**src/rtl/i_ram_loader_pkg.sv**
```systemverilog
// Shared definitions for the instruction RAM boot loader.
// State encoding and stream framing constants.
package i_ram_loader_pkg;

  typedef enum logic [2:0] {
    S_IDLE,
    S_HDR,
    S_LOAD,
    S_CHK,
    S_DONE,
    S_ERROR
  } state_t;

  localparam int BYTES_PER_WORD = 4;
  localparam int HDR_BYTES      = 2;

endpackage

```
**src/rtl/i_ram_byte_assembler.sv**
```systemverilog
// Packs MSB-first bytes into 32-bit words.
// word_valid is combinational on the 4th byte.
module i_ram_byte_assembler
  import i_ram_loader_pkg::*;
(
  input  logic        clock,
  input  logic        reset,
  input  logic        clear,
  input  logic        take,
  input  logic [7:0]  byte_in,
  output logic        word_valid,
  output logic [31:0] word
);

  logic [1:0]  idx;
  logic [23:0] sr;

  assign word_valid = take && (idx == 2'(BYTES_PER_WORD - 1));
  assign word       = {sr, byte_in};

  always_ff @(posedge clock or posedge reset) begin
    if (reset) begin
      idx <= '0;
      sr  <= '0;
    end else if (clear) begin
      idx <= '0;
      sr  <= '0;
    end else if (take) begin
      idx <= idx + 2'd1;
      sr  <= {sr[15:0], byte_in};
    end
  end

endmodule

```
**src/rtl/i_ram_program_loader.sv**
```systemverilog
// Boot loader: byte stream -> instruction RAM, holds CPU.
// Optional trailing XOR checksum: I_RAM_LOADER_CHECKSUM_EN.
module i_ram_program_loader
  import i_ram_loader_pkg::*;
#(
  parameter int ADDR_W    = 10,
  parameter int DATA_W    = 32,
  parameter int DEPTH     = 20,
  parameter int BASE_ADDR = 0
) (
  input  logic              clock,
  input  logic              reset,
  input  logic              start,
  input  logic [7:0]        byte_in,
  input  logic              byte_valid,
  output logic              byte_ready,
  output logic [ADDR_W-1:0] i_ram_writing_address,
  output logic [DATA_W-1:0] i_ram_input,
  output logic              flag_write_i_ram,
  output logic              cpu_hold,
  output logic              load_done,
  output logic              load_error,
  output logic [ADDR_W-1:0] words_loaded
);

  localparam logic [15:0] DEPTH_W = 16'(DEPTH);

  state_t            state, state_nx;
  logic              take, go, last_word;
  logic              hdr_idx;
  logic [7:0]        hdr_msb;
  logic [15:0]       hdr_word;
  logic [ADDR_W-1:0] n_words;
  logic              word_valid;
  logic [31:0]       asm_word;
`ifdef I_RAM_LOADER_CHECKSUM_EN
  logic [7:0]        csum;
`endif

  assign byte_ready = (state == S_HDR) || (state == S_LOAD) ||
                      (state == S_CHK);
  assign take       = byte_valid && byte_ready;
  assign go         = start && ((state == S_IDLE) ||
                      (state == S_DONE) || (state == S_ERROR));
  assign hdr_word   = {hdr_msb, byte_in};
  assign last_word  = word_valid &&
                      (words_loaded == n_words - ADDR_W'(1));
  assign load_done  = (state == S_DONE);
  assign load_error = (state == S_ERROR);
  assign cpu_hold   = (state != S_DONE);

  i_ram_byte_assembler u_asm (
    .clock      (clock),
    .reset      (reset),
    .clear      (go),
    .take       (take && (state == S_LOAD)),
    .byte_in    (byte_in),
    .word_valid (word_valid),
    .word       (asm_word)
  );

  always_ff @(posedge clock or posedge reset) begin
    if (reset) state <= S_IDLE;
    else       state <= state_nx;
  end

  always_comb begin
    state_nx = state;
    unique case (state)
      S_IDLE, S_DONE, S_ERROR:
        if (start) state_nx = S_HDR;
      S_HDR:
        if (take && hdr_idx) begin
          if (hdr_word[15:10] != 6'd0 || hdr_word > DEPTH_W)
            state_nx = S_ERROR;
          else if (hdr_word == 16'd0)
            state_nx = S_DONE;
          else
            state_nx = S_LOAD;
        end
      S_LOAD:
`ifdef I_RAM_LOADER_CHECKSUM_EN
        if (last_word) state_nx = S_CHK;
      S_CHK:
        if (take) state_nx = (byte_in == csum) ? S_DONE : S_ERROR;
`else
        if (last_word) state_nx = S_DONE;
`endif
      default: state_nx = S_IDLE;
    endcase
  end

  always_ff @(posedge clock or posedge reset) begin
    if (reset) begin
      hdr_idx               <= 1'b0;
      hdr_msb               <= '0;
      n_words               <= '0;
      words_loaded          <= '0;
      i_ram_writing_address <= '0;
      i_ram_input           <= '0;
      flag_write_i_ram      <= 1'b0;
    end else begin
      flag_write_i_ram <= 1'b0;
      if (go) begin
        hdr_idx      <= 1'b0;
        words_loaded <= '0;
      end
      if (state == S_HDR && take) begin
        hdr_idx <= ~hdr_idx;
        hdr_msb <= byte_in;
        if (hdr_idx) n_words <= ADDR_W'(hdr_word);
      end
      // Address uses the pre-increment count of the word being written
      if (word_valid) begin
        flag_write_i_ram      <= 1'b1;
        i_ram_writing_address <= ADDR_W'(BASE_ADDR) + words_loaded;
        i_ram_input           <= asm_word;
        words_loaded          <= words_loaded + ADDR_W'(1);
      end
    end
  end

`ifdef I_RAM_LOADER_CHECKSUM_EN
  always_ff @(posedge clock or posedge reset) begin
    if (reset)                        csum <= '0;
    else if (go)                      csum <= '0;
    else if (state == S_LOAD && take) csum <= csum ^ byte_in;
  end
`endif

endmodule

```
**config.mk**
```make
export PLATFORM = ihp-sg13g2
export DESIGN_NAME = i_ram_program_loader
export DESIGN_NICKNAME = d
export VERILOG_FILES = /design/src/rtl/i_ram_loader_pkg.sv /design/src/rtl/i_ram_byte_assembler.sv /design/src/rtl/i_ram_program_loader.sv
export SDC_FILE = /design/constraint.sdc
export NUM_CORES = 1
export LEC_CHECK = 0
export BUFFER_PORTS_ARGS = -buffer_cell sg13g2_buf_2
export CAP_MARGIN = 20
export CORE_MARGIN = 20
export CORE_UTILIZATION = 28
export CTS_CLUSTER_DIAMETER = 80
export CTS_CLUSTER_SIZE = 6
export DETAILED_ROUTE_END_ITERATION = 8
export PLACE_DENSITY = 0.46
export SETUP_SLACK_MARGIN = 0.15
export SYNTH_ARGS = -nofsm -noshare
export SYNTH_HDL_FRONTEND = slang
export SYNTH_HIERARCHICAL = 1
export SYNTH_SLANG_ARGS = --single-unit
```
**constraint.sdc**
```tcl
create_clock -name clock -period 2.2 [get_ports clock]
set_clock_uncertainty 0.1 [all_clocks]
set_input_delay 0 -clock clock [delete_from_list [all_inputs] [get_ports clock]]
set_output_delay 0 -clock clock [all_outputs]
set_load 0.01 [all_outputs]
```
==> results.toml, run 1 <==
[run_status]
outcome = "finished, violations left"
failed_checks = "fanout limit"

[clock_tree]
number_of_buffers_created_by_cts = 17
cts_max_path_buffers = 2
tritoncts = "built"
cts.repair_timing.setup_buffer_count = 0
clock-sinks = 101
cts_root_cell = "sg13g2_buf_8"
cts_hold_buffers = 11
clkTransAtPathRegs_ps = 30
cts_resized = 0
htree_num_levels = 4
clkLatencyLatePin_ps = 300

[critical_path]
crit_fanout = 8
crit_path_launch = "state[1]"
worstReg2RegStart = "state[1]"
timing.critical_path.to_type = "flop"
required_time_reported_for_the_critical_path_endpoint_ps = 2270
cp-start-kind = "flop"
crit_path_max_incr_delay_ps = 240
worstPathCellList = "nand2b_1, nor3_1, buf_1, buf_1, buf_1, buf_1, buf_1, nand2b_1, a21oi_2"
cell_type_of_the_slowest_stage_on_the_worst_timing_path = "sg13g2_dfrbpq_1"
timing.critical_path.arrival_ps = 1820
timing.critical_path.mode_cell = "sg13g2_buf_1"
crit_type = "flop to flop"

[route]
routedWlPerCell_um = 30.3
vias_per_cell = 5.94
remaining_drc_errors = 0
detailroute.via_count = 3072
ant_nets = 0
dr.pass1.iters = 4
wl_um = 15700
first_iter_violations = 78

[timing]
slew_headroom = 0.883
grt_setup_unrepaired = "no"
fmax_ghz = 0.572
worst_pin_slew_ps = 292
hold_violations = 0
final_setup_viols = 0
fin_crit_ps = 1750
timing.final.max_slew_violations = 0
max_fanout_violation_count = 1
setup_slack_ps = 452
timing.final.crit_share = 0.795
setup_tns_ps = 0

[grt]
grt_pass1_wl_um = 24100
antenna_violations_before_repair = 0
first_global_vias = 3411
grt_max_degree = 17
global_route.usage.total = 0.0473
grt_remaining_overflow = 0

[power]
leakage_nw = 1290
cellPowerDensity_mw_per_mm2 = 510
vdd.ir_drop.worst_v = 0.00752
power.total_w = 0.00514

[cells_and_area]
synthToLayoutAreaGrowth_pct = 17.1
nets_final = 520
mostFrequentLayoutCells = "sg13g2_dfrbpq_1, sg13g2_buf_2, sg13g2_mux2_1, sg13g2_buf_1"
antenna_cells = 0
nFillCells = 1897
post_route_cells_drive_above_1_share = 0.224
finish.utilization = 0.339
most_common_cell_after_layout_fill_and_taps_aside = "sg13g2_dfrbpq_1"

[flow_run]
max_cap_viol_count = 0

[floorplanning]
tapCellCount = 0
fp.coreArea_mm2 = 0.0297
die_h_um = 215
die_extent_in_x_um = 215
initial_core_util = 0.289
boundaryPins = 69
rows = 45
die_area_mm2 = 0.0464

[synthesis]
yosys_register_bits = 101
postSynthNetCount = 407
ys_seq_area_frac = 0.575
ys_types = 36
netlist_instances = 395
ys_warn_count = 4
synth_top_cell_area_share = 0.575
syn_area_per_cell_um2 = 21.8
synthTopCellsByArea = "sg13g2_dfrbpq_1, sg13g2_mux2_1, sg13g2_a21oi_2, sg13g2_nand2b_1, sg13g2_nand2_1"
synth_largest_area_cell = "sg13g2_dfrbpq_1"
netlist_area_mm2 = 0.00860

[placement]
gpl.final_weighted_congestion = 0.525
place_hpwl_um = 11900
portBuffers = 68
pre_cts_slack_ps = 408

[min_path]
startpoint_of_the_worst_hold_path = "hdr_idx"
hold_path_class = "flop to flop"
-- kinds of logic (layout without fill, tap and decap cells) --
logic type / after synthesis / count (layout) / share of synthesized area
AO/OA/AOI/OAI: 50 / 50 / 0.0700
XOR/XNOR: 13 / 13 / 0.0219
buffers and inverters: 36 / 158 / 0.0574
flip-flops: 101 / 101 / 0.575
multiplexers: 67 / 67 / 0.144
AND/OR/NAND/NOR: 128 / 128 / 0.132
-- worst paths after layout --
check | slack, ps | end | cells past startpoint
worst min register to register | 190 | hdr_idx | 1
min in group asynchronous | 330 | u_asm/sr[2] | 3
worst min-delay path | 190 | hdr_idx | 1
worst max register to register | 450 | u_asm/sr[20] | 9
max in group asynchronous | 1050 | words_loaded[2] | 5
worst max-delay path | 450 | u_asm/sr[20] | 9
-- worst max-delay path: cells and delay by family (launching register included) --
family,cells,cell delay [ps]
and+or+nand+nor,3,410
AOI/OAI and AO/OA,1,60
buffers and inverters,5,810
DFF,1,240
-- metal layers --
layer,GRT usage,wire [µm],share of wire
Metal5,0,0,0
Metal4,0,49,0.0031
Metal3,0.0869,7920,0.50
Metal2,0.103,7720,0.49
-- area by class of cell --
| type | count | area, µm² | area share |
|---|---|---|---|
| Multi-Input combinational cell | 258 | 3160 | 0.314 |
| Sequential cell | 101 | 4950 | 0.491 |
| Clock inverter | 11 | 59.9 | 0.00594 |
| Clock buffer | 17 | 749 | 0.0744 |
| Timing Repair Buffer | 122 | 1110 | 0.110 |
| Inverter | 8 | 43.5 | 0.00432 |
-- state kept, by name (all words and copies together) (netlist names) --
signal	cells
u_asm/sr	24
state	3
hdr_msb	8
i_ram_writing_address	10
hdr_idx	1
u_asm/idx	2
i_ram_input	32
n_words	10
words_loaded	10
flag_write_i_ram	1
-- cells in the mapped netlist, drive strengths merged --
library cell    n
nand2b         33
a21oi          30
inv             8
o21ai          15
mux2           66
and3            1
and2            5
nor2b           9
a22oi           2
nand3b          2
buf            28
or2             2
or3             1
nor4            4
a21o            1
nor3            5
mux4            1
or4             2
nand3          10
nor2           15
nand2          33
dfrbpq        101
xnor2           9
xor2            4
nand4           4
and4            2
a221oi          2
-- through the flow --
stage / instances / cell area, µm² / hold WS (ps)
after floorplan: 395 / 8600 / 9.59
after global placement: 478 / 9090 / 132
after detailed placement: 478 / 9090 / 132
after CTS: 517 / 10100 / 192
after global routing: 517 / 10100 / 202
final: 517 / 10100 / 189
-- where the power goes --
group	switching [W]	internal, W
clock network	0.000548	0.00110
registers	0.000119	0.00275
logic	0.000285	0.000333
No activity file was read; power rests on OpenSTA's default activity.
==> inputs of run 2 (changes only) <==
PLACE_DENSITY = 0.48   (was 0.46)
clock period = 1.5 ns   (was 2.2 ns; I/O delays follow)
==> run 2 against run 1 <==
The flow still finishes with violations (fanout limit). First-iteration DRC count is 2.6% higher. Clock-buffer cell count stayed put. Sequential power is 45% higher. Core utilization is 1.5 points higher. Non-clock buffer count is 29 higher. Largest cell class unchanged.
==> results.toml, run 2 (synthesis results as in run 1) <==
[run_status]
outcome = "finished, violations left"
failed_checks = "fanout limit"

[floorplanning]
boundaryPins = 69
die_h_um = 215
initial_core_util = 0.289
fp.coreArea_mm2 = 0.0297
die_area_mm2 = 0.0464
tapCellCount = 0
rows = 45
die_extent_in_x_um = 215

[timing]
max_fanout_violation_count = 1
timing.final.crit_share = 0.938
fmax_ghz = 0.711
hold_ws_ps = 190
final_setup_viols = 0
setup_slack_ps = 92.8
timing.final.max_slew_violations = 0
grt_setup_unrepaired = "yes"
slew_headroom = 0.901
hold_violations = 0
fin_crit_ps = 1410
worst_pin_slew_ps = 249

[cells_and_area]
largest_registers = "i_ram_input (32), u_asm/sr (24)"
synthToLayoutAreaGrowth_pct = 22.4
most_common_cell_after_layout_fill_and_taps_aside = "sg13g2_dfrbpq_1"
finish.utilization = 0.354
final_cells = 546
registers.top_by_ff_count = "i_ram_input"
mostFrequentLayoutCells = "sg13g2_dfrbpq_1, sg13g2_buf_2, sg13g2_mux2_1, sg13g2_buf_1, sg13g2_nand2_1"
post_route_cells_drive_above_1_share = 0.266
largest_register_ff_count = 32
antenna_cells = 0
nets_final = 549

[power]
power.total_w = 0.00766
total_switching_power_w = 0.00144
internal_power_consumption_w = 0.00622
leakage_nw = 1270
comb_power_share = 0.139
clockPowerShare = 0.318
sw_frac_of_total = 0.188
vdd.ir_drop.worst_v = 0.00786
cellPowerDensity_mw_per_mm2 = 727
seq_power_share = 0.543

[flow_run]
max_cap_viol_count = 0

[route]
first_iter_violations = 80
ant_nets = 0
vias_per_cell = 5.91
routedWlPerCell_um = 29.7
dr.pass1.iters = 4
wl_um = 16200
remaining_drc_errors = 0
detailroute.via_count = 3229

[critical_path]
timing.critical_path.arrival_ps = 1490
required_time_reported_for_the_critical_path_endpoint_ps = 1580
crit_type = "flop to flop"
crit_fanout = 4
timing.critical_path.to_type = "flop"
cp-start-kind = "flop"

[grt]
grt_remaining_overflow = 0
grt_pass1_wl_um = 24600
first_global_vias = 3529
antenna_violations_before_repair = 0
global_route.usage.total = 0.0483
grt_max_degree = 17

[clock_tree]
tritoncts = "built"
cts_max_path_buffers = 2
clkLatencyLatePin_ps = 310
htree_num_levels = 4
clkTransAtPathRegs_ps = 30
clock-sinks = 101
number_of_buffers_created_by_cts = 17
cts_root_cell = "sg13g2_buf_8"

[placement]
dp.cells = 495
portBuffers = 68
gpl.final_weighted_congestion = 0.521
place_hpwl_um = 12200
pre_cts_slack_ps = 10.9

[min_path]
hold_path_class = "flop to flop"
==> run 2: cell types whose count changed in the layout (fill, tap and decap cells not counted), sizes merged <==
cell | previous run | this run
buf | 128 | 157
==> run 2: layout make-up <==
| cell class | instances | area, µm² |
|---|---|---|
| repair buffers | 151 | 1530 |
| fillers | 1878 | 19200 |
| clock buffers | 17 | 749 |
| clock inverters | 11 | 59.9 |
| flip-flops and latches | 101 | 4950 |
| inverters | 8 | 47.2 |
| multi-input cells | 258 | 3190 |
==> run 2: what timing repair did <==
action                                  in CTS  in global routing
pin swaps                                    6                  9
setup buffers                                7                  5
hold buffers                                11                  0
endpoints found under the setup margin      62                 58
gates resized for setup                      9                 26
endpoints found under the hold margin       40                  0
==> run 2: worst paths after layout <==
check / startpoint / to / slack (ps) / depth (start not counted)
setup reg to reg: state[0] / words_loaded[9] / 90 / 8
hold / removal: hdr_msb[2] / hdr_msb[2] / 190 / 2
max in group asynchronous: reset / i_ram_writing_address[7] / 560 / 5
min in group asynchronous: reset / i_ram_input[15] / 270 / 3
setup / recovery: state[0] / words_loaded[9] / 90 / 8
hold reg to reg: hdr_msb[2] / hdr_msb[2] / 190 / 2
==> run 2: per-stage QoR <==
stage | area [µm²] | TNS, ps
5_1_grt | 10500 | -14.5
3_5_place_dp | 9260 | 0
6_report | 10500 | 0
2_1_floorplan | 8820 | -44.4
3_3_place_gp | 9260 | 0
4_1_cts | 10300 | 0
==> run 2: power by group through the flow <==
stage / logic, W / clock network, W / registers, W
floorplan: 0.000754 / 0 / 0.00418
global placement: 0.00101 / 0 / 0.00419
detailed placement: 0.00102 / 0 / 0.00420
CTS: 0.00107 / 0.00249 / 0.00416
global route: 0.00116 / 0.00259 / 0.00418
finish: 0.00106 / 0.00243 / 0.00416
==> run 2: routing by layer <==
layer	global-route usage	routed length, µm	vias to the layer above
Metal3	0.0854	7990	12
Metal1	-	-	1736
Metal4	0	33	0
Metal5	0	0	-
Metal2	0.110	8190	1481
==> run 2: worst max-delay path, stage by stage (launching register included) <==
cell	delay (ps)
sg13g2_dfrbpq_2	190
sg13g2_nand2b_2	120
sg13g2_nor3_2	130
sg13g2_and3_2	200
sg13g2_and4_1	180
sg13g2_nand4_1	140
sg13g2_a22oi_1	100
sg13g2_nand2b_1	80
sg13g2_o21ai_1	50
